===== src/rtl/wbs_timer.sv =====
// wbs_timer: Wishbone slave with a prescaled 32-bit timer (compare, auto-reload,
// level interrupt), an optional GPIO port and a constant ID register.
// Define WBS_GPIO_EN to build GPIO_OUT/GPIO_IN. Without it, addresses 5 and 6
// read 0 and ignore writes, and gpio_o is tied low.
module wbs_timer #(
   parameter int unsigned GPIO_W = 8,
   parameter logic [31:0] ID     = 32'h7137_0001
) (
   input  logic              clk,
   input  logic              p_reset_n,
   input  logic [14:0]       adr_i,
   input  logic [31:0]       dat_i,
   output logic [31:0]       dat_o,
   input  logic              we_i,
   input  logic              stb_i,
   output logic              ack_o,
   output logic              irq_o,
   input  logic [GPIO_W-1:0] gpio_i,
   output logic [GPIO_W-1:0] gpio_o
);

   localparam logic [2:0] A_CTRL  = 3'd0;
   localparam logic [2:0] A_PRESC = 3'd1;
   localparam logic [2:0] A_CMP   = 3'd2;
   localparam logic [2:0] A_CNT   = 3'd3;
   localparam logic [2:0] A_STAT  = 3'd4;
   localparam logic [2:0] A_GOUT  = 3'd5;
   localparam logic [2:0] A_GIN   = 3'd6;

   logic        ack_q, ack_d;
   logic [31:0] dat_q, dat_d;
   logic [2:0]  ctrl_q, ctrl_d;
   logic [15:0] presc_q, presc_d;
   logic [31:0] cmp_q, cmp_d;
   logic [31:0] cnt_q, cnt_d;
   logic        match_q, match_d;
   logic [15:0] pre_q, pre_d;

   logic        acc, wr, tick;
   logic [31:0] rdata, rd_gout, rd_gin;

   // Only the low three address bits select a register.
   logic        unused_adr;
   assign unused_adr = ^adr_i[14:3];

   // One access per ack: a held strobe is accepted only while ack is low.
   assign acc   = stb_i & ~ack_q;
   assign wr    = acc & we_i;
   assign ack_o = ack_q;
   assign dat_o = dat_q;
   assign irq_o = match_q & ctrl_q[2];

`ifdef WBS_GPIO_EN
   logic [GPIO_W-1:0] gout_q, gout_d;
   logic [GPIO_W-1:0] sync1_q, sync2_q;

   assign gout_d = (wr && adr_i[2:0] == A_GOUT) ? dat_i[GPIO_W-1:0] : gout_q;
   assign gpio_o = gout_q;

   // GPIO output register and two-flop synchronizer for the async inputs
   always_ff @(posedge clk or negedge p_reset_n) begin
      if (!p_reset_n) begin
         gout_q  <= '0;
         sync1_q <= '0;
         sync2_q <= '0;
      end else begin
         gout_q  <= gout_d;
         sync1_q <= gpio_i;
         sync2_q <= sync1_q;
      end
   end

   // Zero-extend GPIO values onto the 32-bit read bus
   always_comb begin
      rd_gout               = '0;
      rd_gout[GPIO_W-1:0]   = gout_q;
      rd_gin                = '0;
      rd_gin[GPIO_W-1:0]    = sync2_q;
   end
`else
   logic unused_gpio;
   assign unused_gpio = ^gpio_i;
   assign gpio_o      = '0;
   assign rd_gout     = '0;
   assign rd_gin      = '0;
`endif

   // Read mux over the register values as they stand before the edge
   always_comb begin
      rdata = '0;
      case (adr_i[2:0])
         A_CTRL:  rdata[2:0]  = ctrl_q;
         A_PRESC: rdata[15:0] = presc_q;
         A_CMP:   rdata       = cmp_q;
         A_CNT:   rdata       = cnt_q;
         A_STAT:  rdata[0]    = match_q;
         A_GOUT:  rdata       = rd_gout;
         A_GIN:   rdata       = rd_gin;
         default: rdata       = ID;
      endcase
   end

   // Next state for bus handshake, control registers, prescaler and counter
   always_comb begin
      ack_d   = acc;
      dat_d   = acc ? rdata : dat_q;
      ctrl_d  = ctrl_q;
      presc_d = presc_q;
      cmp_d   = cmp_q;
      cnt_d   = cnt_q;
      match_d = match_q;
      pre_d   = pre_q;
      tick    = 1'b0;

      if (wr) begin
         case (adr_i[2:0])
            A_CTRL:  ctrl_d  = dat_i[2:0];
            A_PRESC: presc_d = dat_i[15:0];
            A_CMP:   cmp_d   = dat_i;
            A_STAT:  if (dat_i[0]) match_d = 1'b0;
            default: ;
         endcase
      end

      // Setting EN starts counting on the next edge; clearing it stops at once.
      if (ctrl_q[0] && ctrl_d[0]) begin
         if (pre_q >= presc_q) begin
            tick  = 1'b1;
            pre_d = '0;
         end else begin
            pre_d = pre_q + 16'd1;
         end
      end

      // A new match overrides a simultaneous W1C.
      if (tick) begin
         if (cnt_q == cmp_q) begin
            match_d = 1'b1;
            cnt_d   = ctrl_q[1] ? 32'd0 : cnt_q + 32'd1;
         end else begin
            cnt_d   = cnt_q + 32'd1;
         end
      end

      // A bus load of COUNT beats a coincident tick.
      if (wr && adr_i[2:0] == A_CNT) begin
         cnt_d = dat_i;
         pre_d = '0;
      end
   end

   // State registers with asynchronous active-low reset
   always_ff @(posedge clk or negedge p_reset_n) begin
      if (!p_reset_n) begin
         ack_q   <= 1'b0;
         dat_q   <= '0;
         ctrl_q  <= '0;
         presc_q <= '0;
         cmp_q   <= 32'hFFFF_FFFF;
         cnt_q   <= '0;
         match_q <= 1'b0;
         pre_q   <= '0;
      end else begin
         ack_q   <= ack_d;
         dat_q   <= dat_d;
         ctrl_q  <= ctrl_d;
         presc_q <= presc_d;
         cmp_q   <= cmp_d;
         cnt_q   <= cnt_d;
         match_q <= match_d;
         pre_q   <= pre_d;
      end
   end

endmodule

===== config.mk =====
export PLATFORM = asap7
export DESIGN_NAME = wbs_timer
export DESIGN_NICKNAME = d
export VERILOG_FILES = /design/src/rtl/wbs_timer.sv
export SDC_FILE = /design/constraint.sdc
export NUM_CORES = 1
export LEC_CHECK = 0
export ABC_CLOCK_PERIOD_IN_PS = 460
export BUFFER_PORTS_ARGS = -buffer_cell BUFx3_ASAP7_75t_R
export CAP_MARGIN = 20
export CORE_ASPECT_RATIO = 0.7
export CORE_MARGIN = 1.2
export CORE_UTILIZATION = 34
export CORNER = TC
export CTS_BUF_LIST = BUFx8_ASAP7_75t_R
export DETAILED_ROUTE_END_ITERATION = 8
export PLACE_DENSITY_LB_ADDON = 0.2
export SYNTH_ARGS = -nofsm -noshare
export SYNTH_HDL_FRONTEND = slang
export SYNTH_SLANG_ARGS = --single-unit

===== constraint.sdc =====
# times in ps, capacitances in fF
create_clock -name clk -period 460 [get_ports clk]
set_input_delay 92 -clock clk [delete_from_list [all_inputs] [get_ports clk]]
set_output_delay 92 -clock clk [all_outputs]
set_load 2 [all_outputs]

; ---- After elaboration in Yosys (flattened, before gate mapping)
; Cells that the tools add are included.
[classes]
add_sub_neg = 2
magnitude_cmp = 1
n_eq_ne = 7
muxes = 20
n_bitwise = 4
reduce_logical = 10
[ops]
columns = operator, n
row1 = 32-bit 2-to-1 mux, 4
row2 = 16-bit 2-to-1 mux, 3
row3 = 16-bit case mux with 3 select lines, 1
row4 = 13-bit case mux with 3 select lines, 1
row5 = "32-bit by 1-bit adder with 32-bit output, second input constant", 1
row6 = 32-bit equality test, 1
row7 = "16-bit by 1-bit adder with 16-bit output, second input constant", 1
row8 = 16-bit greater-or-equal comparator, 1
row9 = "3-bit equality test, second input constant", 3
row10 = 1-bit 2-to-1 mux, 9
row11 = 2-bit case mux with 4 select lines, 1
row12 = "3-bit by 2-bit equality test with 1-bit output, second input constant", 2
row13 = 1-bit case mux with 6 select lines, 1
row14 = 2-bit AND reduction, 3
row15 = 5-bit OR reduction, 1
row16 = 2-bit nonzero test, 2
row17 = 1-bit AND, 3
row18 = "3-bit by 1-bit equality test with 1-bit output, second input constant", 1
row19 = 3-bit logical NOT, 1
row20 = 1-bit logical AND, 2
row21 = 2-bit OR reduction, 1
row22 = 1-bit inverter, 1
[totals]
register_bits = 133
inputBits = 59
output_inout_bits = 42
elab_cells = 53

; ---- Logic depth before layout (Yosys ltp)
; Gate-level depths: netlist (run 1).
[logic_depth]
depth_word = 8
ltp_mapped = 10
depth_no_buf = 8

; ---- Worst setup path before layout (run 1)
; No wires, ideal clock.
[synth_timing]
kind = input port to flip-flop
from = input adr_i[1]
to = register pre_q[15]
setup_time_ps = 26.4
arrival_time_ps = 369.6
t_required_ps = 433.6
path_slack_ps = 64.0
stages = 9
n_path_buf = 2
cell_sequence = NAND2x2 > OR2x2 > BUFx3 > OA22x2 > BUFx6f > OR5x1 > OR5x1 > OR3x1 > AOI21x1
[synth_via]
elab_chain_cells = 5
word_cells_on_any_way = 8
cone_classes = eq/ne (1) / mux (3) / reduce/logical (4)
[synth_rtl]
columns = element, line
row1 = from (decl), 11  ; input logic [14:0] adr_i,
row2 = 3-bit logical NOT, 116  ; case (adr_i[2:0])
row3 = 1-bit 2-to-1 mux, 116
row4 = 1-bit 2-to-1 mux, 115  ; if (wr) begin
row5 = 1-bit logical AND, 126  ; if (ctrl_q[0] && ctrl_d[0]) begin
row6 = 2-bit nonzero test (no source line), --
row7 = to (signal assigned), 171  ; pre_q <= pre_d;
row8 = to (decl), 37  ; logic [15:0] pre_q, pre_d;
; Parallel ways exist; a longest one is shown, timed or not.
; A chain may end at the register's enable or synchronous reset.

; ---- Worst setup path in the final report (run 1)
[layout_timing]
from = register cnt_q[1]
to = register cnt_q[30]
[layout_via]
elab_chain_cells = 5
word_cells_on_any_way = 6
cone_classes = add/sub (1) / eq/ne (1) / mux (4)
[layout_rtl]
columns = element, line
row1 = from (decl), 35  ; logic [31:0] cnt_q, cnt_d;
row2 = from (signal assigned), 169  ; cnt_q <= cnt_d;
row3 = 32-bit by 1-bit adder with 32-bit output, "139, 141"
row4 = 32-bit 2-to-1 mux, 139  ; cnt_d = ctrl_q[1] ? 32'd0 : cnt_q + 32'd1;
row5 = 32-bit 2-to-1 mux *, 137  ; if (cnt_q == cmp_q) begin
row6 = 32-bit 2-to-1 mux *, 136  ; if (tick) begin
row7 = 32-bit 2-to-1 mux *, 146  ; if (wr && adr_i[2:0] == A_CNT) begin
; Mark *: on every way between the ends. The rest lies on a longest branch, timed or not. The select of a mux whose other input is x is not followed.

==> flow_metrics.env, run 1 <==
export IMPL_outcome="finished, final reports clean"
export IMPL_rsz0062_at_grt="false"
export IMPL_sw_frac_of_total=0.348
export IMPL_crit_family="simple AND/OR/NAND/NOR gates"
export IMPL_antennaDiodeCount=0
export IMPL_tns_ps=0
export IMPL_cts_setup_buffers=0
export IMPL_gp_congestion=0.558
export IMPL_dr_pass1_iters=4
export IMPL_p_leak_nw=95.4
export IMPL_slew_headroom=0.524
export IMPL_clkSinkCount=133
export IMPL_grt_max_degree=47
export IMPL_cp_cell_sequence="OR4x1 > OR4x1 > OR5x1 > OR3x1 > AO21x1 > OA21x2 > AO21x1"
export IMPL_grt_pass1_wl_um=4300
export IMPL_tightest_slew_ps=152
export IMPL_yosysUniqueCellTypes=36
export IMPL_utilization=0.404
export IMPL_layout_drive_gt1_share=0.308
export IMPL_avgSynthCellArea_um2=0.140
export IMPL_crit_fanout=8
export IMPL_clk_path_buf_depth=2
export IMPL_end_kind="register"
export IMPL_finalInstanceArea_um2=134
export IMPL_setup_slack_ps=51.4
export IMPL_cp_slowest_stage_delay_ps=87
export IMPL_dieArea_um2=436
export IMPL_max_freq_ghz=2.45
export IMPL_routed_wl_um=2870
export IMPL_overflow=0
export IMPL_htree_levels=4
export IMPL_clk_pin_slew_ps=16
export IMPL_vdd_drop_max_v=0.00368
export IMPL_ios=101
export IMPL_fp_dieH_um=17.8
export IMPL_fin_skew_ps=4.49
export IMPL_nets=1086
export IMPL_fp_coreArea_um2=332
export IMPL_ys_ff_latch=133
export IMPL_cts_root_buffer="BUFx8"
export IMPL_power_frac_comb=0.360
export IMPL_place_ws_ps=37.5
export IMPL_ys_warn_count=1
export IMPL_initial_core_util=0.348
export IMPL_globalRouteTotalUtil=0.0796
export IMPL_ys_seq_area_frac=0.436
export IMPL_seqPwrFrac=0.397
export IMPL_crit_buf_inv=0
export IMPL_grt_pass1_vias=7323
export IMPL_hold_slack_ps=40.3
export IMPL_clockPowerShare=0.243
export IMPL_hp_class="input port to asynchronous set/reset pin"
export IMPL_netlist_instances=828
export IMPL_syn_to_final_growth_pct=15.9
export IMPL_numCtsBuffers=17
export IMPL_rows=56
export IMPL_drc=0
export IMPL_final_cell_mix="DFFASRHQNx1 (133), TIEHIx1 (133), AO21x1 (107), BUFx3 (103), INVx1 (101)"
export IMPL_critPathSlowestCell="DFFASRHQNx1"
export IMPL_via_per_inst=7.43
export IMPL_fin_crit_sh=0.888
export IMPL_cap_violations=0
export IMPL_cellPowerDensity_nw_per_um2=9290
export IMPL_worstPathRequired_ps=517
export IMPL_routedWlPerCell_um=2.49
export IMPL_critPathKind="register to register"
export IMPL_power_switching_w=0.000433
export IMPL_critPathLaunchType="register"
export IMPL_internal_power_w=0.000812
export IMPL_clock_latency_ps=65
export IMPL_setup_viol=0
export IMPL_syn_area_um2=116
export IMPL_cts_resized=0
export IMPL_placed_cell_area_um2=130
export IMPL_drt_iter0_drc=250
export IMPL_vias=8563
export IMPL_holdBufCountCts=0
export IMPL_cts_tree="done"
export IMPL_portBuffers=72
export IMPL_die_x_um=24.5
export IMPL_ant_nets=0
export IMPL_fin_crit_ps=409
export IMPL_cp_arrival_ps=466
export IMPL_detailed_place_hpwl_um=2040
export IMPL_slew_viol_final=0
export IMPL_finalHoldViolCount=0
sequential cells by signal, indices dropped and copies added, names as in the netlist:
signal   cells
pre_q       16
presc_q     16
cmp_q       32
ack_o        1
ctrl_q       3
dat_o       32
cnt_q       32
match_q      1
routing by layer:
metal	GRT usage	wire, µm	vias to the layer above
M7	0	0	-
M6	0	0	0
M3	0.128	1180	446
M1	-	-	3111
M4	0.0333	279	59
M2	0.215	1330	4947
M5	0.0205	72	0
synth_stat cells, drive strengths merged:
cell | number | area (µm²)
NOR2 | 65 | 5.69
OR4 | 22 | 2.25
OR3 | 30 | 2.62
BUF | 66 | 5.02
OA211 | 9 | 1.05
OR5 | 6 | 0.700
AO31 | 1 | 0.233
OAI22 | 1 | 0.146
OR2 | 20 | 1.75
AND5 | 2 | 0.233
MAJ | 2 | 0.262
XNOR2 | 13 | 2.08
OA222 | 15 | 2.62
OA33 | 1 | 0.146
TIEHI | 1 | 0.0437
AND3 | 10 | 0.889
XOR2 | 33 | 5.29
AO21 | 107 | 9.36
OAI21 | 22 | 2.57
AND2 | 13 | 1.14
AO221 | 1 | 0.146
TIELO | 1 | 0.0437
AO32 | 27 | 3.15
AO22 | 9 | 1.18
AOI22 | 6 | 0.875
AOI211 | 1 | 0.175
OA21 | 68 | 6.94
OA22 | 4 | 0.583
INV | 101 | 4.42
NAND2 | 27 | 2.42
DFFASRHQN | 133 | 50.4
AOI21 | 11 | 1.28
cells by family (layout without fill, tap and decap cells):
group / count (synthesis) / in the layout / synth area share
adder cells (fa/ha/maj): 2 / 2 / 0.00227
flip-flops: 133 / 133 / 0.436
AO/OA/AOI/OAI: 283 / 283 / 0.263
other: 2 / 141 / 0.000756
XOR/XNOR: 46 / 46 / 0.0638
AND/OR/NAND/NOR: 195 / 195 / 0.153
buffers and inverters: 167 / 240 / 0.0815
worst paths after layout:
path,slack (ps),depth (start not counted),from,endpoint
setup / recovery,51,7,cnt_q[1],cnt_q[30]
setup reg to reg,51,7,cnt_q[1],cnt_q[30]
hold / removal,40,1,p_reset_n,dat_o[8]
min in group clk,47,2,dat_i[29],cmp_q[29]
hold reg to reg,57,1,dat_o[2],dat_o[2]
max in group asynchronous,288,2,p_reset_n,cmp_q[18]
cell type report:
type	instances	area, µm²
timing repair buffer	107	9.55
tap	112	3.27
tie	141	6.17
clock inverter	10	0.642
multi-input combinational	526	55.8
fill	1699	198
inverter	101	4.43
sequential	133	50.4
clock buffer	22	3.85
stage by stage:
| stage | total power, W | instances |
|---|---|---|
| 3_5_place_dp | 0.000950 | 1120 |
| 4_1_cts | 0.00125 | 1152 |
| 2_1_floorplan | 0.000854 | 967 |
| 6_report | 0.00125 | 1152 |
| 5_1_grt | 0.00129 | 1152 |
| 3_3_place_gp | 0.000948 | 1120 |
power groups by stage:
| stage | combinational, W | clock [W] | sequential [W] |
|---|---|---|---|
| final | 0.000449 | 0.000302 | 0.000494 |
| after floorplan | 0.000375 | 0 | 0.000480 |
| after global routing | 0.000472 | 0.000317 | 0.000502 |
| after global placement | 0.000447 | 0 | 0.000501 |
| after CTS | 0.000451 | 0.000305 | 0.000495 |
| after detailed placement | 0.000449 | 0 | 0.000501 |
Power figures use the tool's default switching activity.
==> run 2: changes to the inputs <==
--- a/config.mk
+++ b/config.mk
@@ -14,7 +14,6 @@
 export CORNER = TC
 export CTS_BUF_LIST = BUFx8_ASAP7_75t_R
 export DETAILED_ROUTE_END_ITERATION = 8
-export PLACE_DENSITY_LB_ADDON = 0.2
 export SYNTH_ARGS = -nofsm -noshare
 export SYNTH_HDL_FRONTEND = slang
 export SYNTH_SLANG_ARGS = --single-unit
==> run 2 against run 1 <==
Against the previous run:
- total power fell by 0.50%
- first-iteration DRC count is 2.4% higher
- combinational power grew 1%
- worst setup slack worse by 3.0 ps
- sequential power about the same
- count of clock-buffer cells in the layout stayed put
- clock power fell by 3%
- register-to-register slack got worse by 3 ps
- fmax is 0.72% lower
- highest routed layer unchanged
==> flow_metrics.env, run 2 (synthesis gave the netlist of run 1 again) <==
export IMPL_setup_viol=0
export IMPL_cp_startpoint="cnt_q[1]"
export IMPL_r2r_end="cnt_q[27]"
export IMPL_r2r_cells=8
export IMPL_fin_skew_ps=4.62
export IMPL_critPathSlowestCell="DFFASRHQNx1"
export IMPL_via_per_inst=7.50
export IMPL_drt_m2_wl_um=1270
export IMPL_setup_slack_ps=48.4
export IMPL_worstPathRequired_ps=516
export IMPL_ios=101
export IMPL_htree_levels=4
export IMPL_detailed_place_hpwl_um=2010
export IMPL_r2r_start="cnt_q[1]"
export IMPL_die_x_um=24.5
export IMPL_numCtsBuffers=17
export IMPL_slew_headroom=0.491
export IMPL_wl_m3_um=1200
export IMPL_gp_congestion=0.558
export IMPL_cts_tree="done"
export IMPL_ant_nets=0
export IMPL_dieArea_um2=436
export IMPL_routedWlPerCell_um=2.45
export IMPL_holdBufCountCts=0
export IMPL_slew_viol_final=0
export IMPL_fp_dieH_um=17.8
export IMPL_cp_arrival_ps=468
export IMPL_grt_max_degree=64
export IMPL_dr_pass1_iters=4
export IMPL_end_kind="register"
export IMPL_rsz0062_at_grt="false"
export IMPL_cts_root_buffer="BUFx8"
export IMPL_wl_m4_um=278
export IMPL_portBuffers=72
export IMPL_cts_setup_buffers=0
export IMPL_outcome="finished, final reports clean"
export IMPL_cp_cell_sequence="XOR2x2 > OR4x1 > OR4x1 > OA33x2 > BUFx6f > AO21x1 > OA21x2 > AO21x1"
export IMPL_hp_class="input port to asynchronous set/reset pin"
export IMPL_fin_crit_sh=0.895
export IMPL_vias=8641
export IMPL_drc=0
export IMPL_crit_fanout=24
export IMPL_nets=1088
export IMPL_critPathKind="register to register"
export IMPL_clk_pin_slew_ps=15
export IMPL_globalRouteTotalUtil=0.0784
export IMPL_cts_resized=0
export IMPL_drt_iter0_drc=256
export IMPL_grt_pass1_vias=7481
export IMPL_cap_violations=0
export IMPL_tightest_slew_ps=163
export IMPL_critPathLaunchType="register"
export IMPL_syn_to_final_growth_pct=16.0
export IMPL_clock_latency_ps=64
export IMPL_rows=56
export IMPL_tns_ps=0
export IMPL_place_ws_ps=34.7
export IMPL_endpoint="cnt_q[27]"
export IMPL_max_freq_ghz=2.43
export IMPL_fillers=1658
export IMPL_p_leak_nw=96.1
export IMPL_grt_pass1_wl_um=4260
export IMPL_fp_coreArea_um2=332
export IMPL_fin_crit_ps=412
export IMPL_top_layer="M5"
export IMPL_initial_core_util=0.348
export IMPL_r2r_slack_ps=48
export IMPL_cp_slowest_stage_delay_ps=86
export IMPL_overflow=0
export IMPL_vdd_drop_max_v=0.00343
export IMPL_antennaDiodeCount=0
export IMPL_final_cell_mix="DFFASRHQNx1 (133), TIEHIx1 (133), AO21x1 (107), INVx1 (104), BUFx3 (102)"
export IMPL_cellPowerDensity_nw_per_um2=9230
export IMPL_layout_drive_gt1_share=0.305
export IMPL_clk_path_buf_depth=2
export IMPL_routed_wl_um=2820
export IMPL_clkSinkCount=133
export IMPL_finalHoldViolCount=0
run 2: worst max-delay path: cells and delay by family, from the launching register on:
| family | cells | cell delay (ps) |
|---|---|---|
| AOI/OAI and AO/OA | 4 | 144 |
| DFF | 1 | 86 |
| and+or+nand+nor | 2 | 80 |
| buffers and inverters | 1 | 43 |
| xor gates and xnor gates | 1 | 39 |
run 2: area by class of cell:
class | count | area [µm²] | area share
clock inverters | 8 | 0.423 | 0.00315
clock buffers | 22 | 3.85 | 0.0287
well taps | 112 | 3.27 | 0.0243
flip-flops and latches | 133 | 50.4 | 0.376
inverters | 101 | 4.43 | 0.0330
tie cells | 141 | 6.17 | 0.0459
repair buffers | 109 | 9.90 | 0.0737
multi-input cells | 526 | 55.8 | 0.416
run 2: how the worst min path moves through the flow:
stage	end	slack, ps	depth (start not counted)
2_1_floorplan	dat_o[1]	55	1
3_3_place_gp	dat_o[2]	57	1
3_5_place_dp	dat_o[2]	57	1
4_1_cts	pre_q[0]	40	1
5_1_grt	pre_q[0]	38	1
6_report	pre_q[0]	40	1
run 2: power by group:
part / internal [W] / switching [W] / total [W]
logic: 0.000251 / 0.000205 / 0.000455
registers: 0.000396 / 0.0000959 / 0.000492
clock network: 0.000165 / 0.000127 / 0.000292
run 2: through the flow:
step	util	cells	hold slack [ps]	power (W)	area (µm²)
2_1_floorplan	-	967	54.8	0.000854	122
3_3_place_gp	0.391	1122	56.8	0.000947	130
3_5_place_dp	0.391	1122	57.1	0.000951	130
4_1_cts	0.404	1152	40.0	0.00124	134
5_1_grt	0.404	1152	37.9	0.00128	134
6_report	0.404	1152	40.0	0.00124	134
run 2: routing by layer:
layer	track usage	vias up
M7	0	-
M6	0	0
M4	0.0217	61
M2	0.215	4937
M1	-	3113
M5	0.0218	0
M3	0.130	530
==> run 3: changes to the inputs <==
--- a/config.mk
+++ b/config.mk
@@ -9,7 +9,6 @@
 export BUFFER_PORTS_ARGS = -buffer_cell BUFx3_ASAP7_75t_R
 export CAP_MARGIN = 20
 export CORE_ASPECT_RATIO = 0.7
-export CORE_MARGIN = 1.2
 export CORE_UTILIZATION = 34
 export CORNER = TC
 export CTS_BUF_LIST = BUFx8_ASAP7_75t_R
==> run 3 against run 2 <==
Against the previous run:
- worst setup slack better by 4.0 ps
- cell area down 0.24%
- total power down 0.54%
- flip-flop and latch count unchanged
- non-clock buffer count decreased by 2
- worst hold slack improved by 0.61 ps
- sequential power about the same
- sequential share of layout area up 0.090 points
- utilization is 0.097 points lower
- first-iteration DRC count down 9.4%
- critical endpoint is now cnt_q[30]
- highest routed layer unchanged
==> flow_metrics.env, run 3 (synthesis gave the netlist of run 1 again) <==
export IMPL_detailed_place_hpwl_um=2010
export IMPL_critPathLaunchType="register"
export IMPL_fin_skew_ps=4.57
export IMPL_drt_iter0_drc=232
export IMPL_slew_headroom=0.500
export IMPL_grt_pass1_wl_um=4330
export IMPL_vias=8664
export IMPL_cts_setup_buffers=0
export IMPL_placed_cell_area_um2=130
export IMPL_portBuffers=72
export IMPL_seqPwrFrac=0.400
export IMPL_fin_crit_ps=408
export IMPL_cts_resized=0
export IMPL_finalInstanceArea_um2=134
export IMPL_outcome="finished, final reports clean"
export IMPL_rows=56
export IMPL_clk_pin_slew_ps=16
export IMPL_nets=1086
export IMPL_cellPowerDensity_nw_per_um2=9200
export IMPL_clk_path_buf_depth=2
export IMPL_hp_class="input port to asynchronous set/reset pin"
export IMPL_ant_nets=0
export IMPL_grt_pass1_vias=7568
export IMPL_setup_viol=0
export IMPL_worstPathRequired_ps=517
export IMPL_cap_violations=0
export IMPL_die_x_um=24.1
export IMPL_dr_pass1_iters=4
export IMPL_drc=0
export IMPL_finalHoldViolCount=0
export IMPL_power_switching_w=0.000444
export IMPL_vdd_drop_max_v=0.00351
export IMPL_routedWlPerCell_um=2.46
export IMPL_grt_max_degree=47
export IMPL_globalRouteTotalUtil=0.0830
export IMPL_fp_coreArea_um2=332
export IMPL_cp_arrival_ps=465
export IMPL_initial_core_util=0.348
export IMPL_hold_slack_ps=40.7
export IMPL_internal_power_w=0.000788
export IMPL_tns_ps=0
export IMPL_slew_viol_final=0
export IMPL_fin_crit_sh=0.886
export IMPL_antennaDiodeCount=0
export IMPL_routed_wl_um=2840
export IMPL_ios=101
export IMPL_layout_drive_gt1_share=0.309
export IMPL_r2r_cells=7
export IMPL_final_cell_mix="DFFASRHQNx1 (133), TIEHIx1 (133), AO21x1 (107), BUFx3 (101), INVx1 (100)"
export IMPL_syn_to_final_growth_pct=15.7
export IMPL_overflow=0
export IMPL_power_frac_comb=0.368
export IMPL_cts_tree="done"
export IMPL_dieArea_um2=419
export IMPL_sw_frac_of_total=0.360
export IMPL_max_freq_ghz=2.45
export IMPL_htree_levels=4
export IMPL_crit_fanout=8
export IMPL_rsz0062_at_grt="false"
export IMPL_gp_congestion=0.562
export IMPL_via_per_inst=7.52
export IMPL_clockPowerShare=0.232
export IMPL_clkSinkCount=133
export IMPL_clock_latency_ps=65
export IMPL_fp_dieH_um=17.4
export IMPL_power_total_w=0.00123
export IMPL_holdBufCountCts=0
export IMPL_critPathKind="register to register"
export IMPL_cts_root_buffer="BUFx8"
export IMPL_p_leak_nw=95.5
export IMPL_tightest_slew_ps=160
export IMPL_end_kind="register"
export IMPL_numCtsBuffers=17
run 3: metrics by stage:
stage,instances,util,setup slack (ps)
global route,1152,0.403,44.1
floorplan,967,-,64.0
global placement,1120,0.390,44.9
detailed placement,1120,0.390,45.3
finish,1152,0.403,52.4
CTS,1152,0.403,56.7
run 3: final timing paths:
path                       slack [ps]        end  startpoint
min in group clk                   47  cmp_q[28]   dat_i[28]
max                                52  cnt_q[30]    cnt_q[1]
min reg2reg                        56   dat_o[1]    dat_o[1]
min                                41   dat_o[9]   p_reset_n
max reg2reg                        52  cnt_q[30]    cnt_q[1]
max in group asynchronous         264  cmp_q[20]   p_reset_n
run 3: critical path: stages (launching register included):
cell	delay [ps]
DFFASRHQNx1	86
OR4x1	61
OR4x1	56
OR5x1	75
OR3x1	47
AO21x1	26
OA21x2	23
AO21x1	22
run 3: metal layers:
| metal | up-vias | track usage | wire length (µm) |
|---|---|---|---|
| M7 | - | 0 | 0 |
| M6 | 0 | 0 | 0 |
| M5 | 0 | 0.0180 | 56 |
| M4 | 62 | 0.0280 | 301 |
| M3 | 523 | 0.139 | 1190 |
| M2 | 4968 | 0.226 | 1290 |
| M1 | 3111 | - | - |
run 3: power groups by stage:
| stage | clock [W] | sequential (W) | combinational, W |
|---|---|---|---|
| after CTS | 0.000289 | 0.000492 | 0.000455 |
| after global placement | 0 | 0.000498 | 0.000449 |
| after detailed placement | 0 | 0.000499 | 0.000453 |
| final | 0.000286 | 0.000492 | 0.000454 |
| after floorplan | 0 | 0.000480 | 0.000375 |
| after global routing | 0.000302 | 0.000499 | 0.000476 |
run 3: layout make-up:
class / count / area [µm²]
clock buffer: 18 / 3.15
sequential: 133 / 50.4
fill: 1709 / 198
multi-input combinational: 526 / 55.8
inverter: 101 / 4.43
timing repair buffer: 107 / 9.67
tie: 141 / 6.17
tap: 112 / 3.27
clock inverter: 14 / 1.04
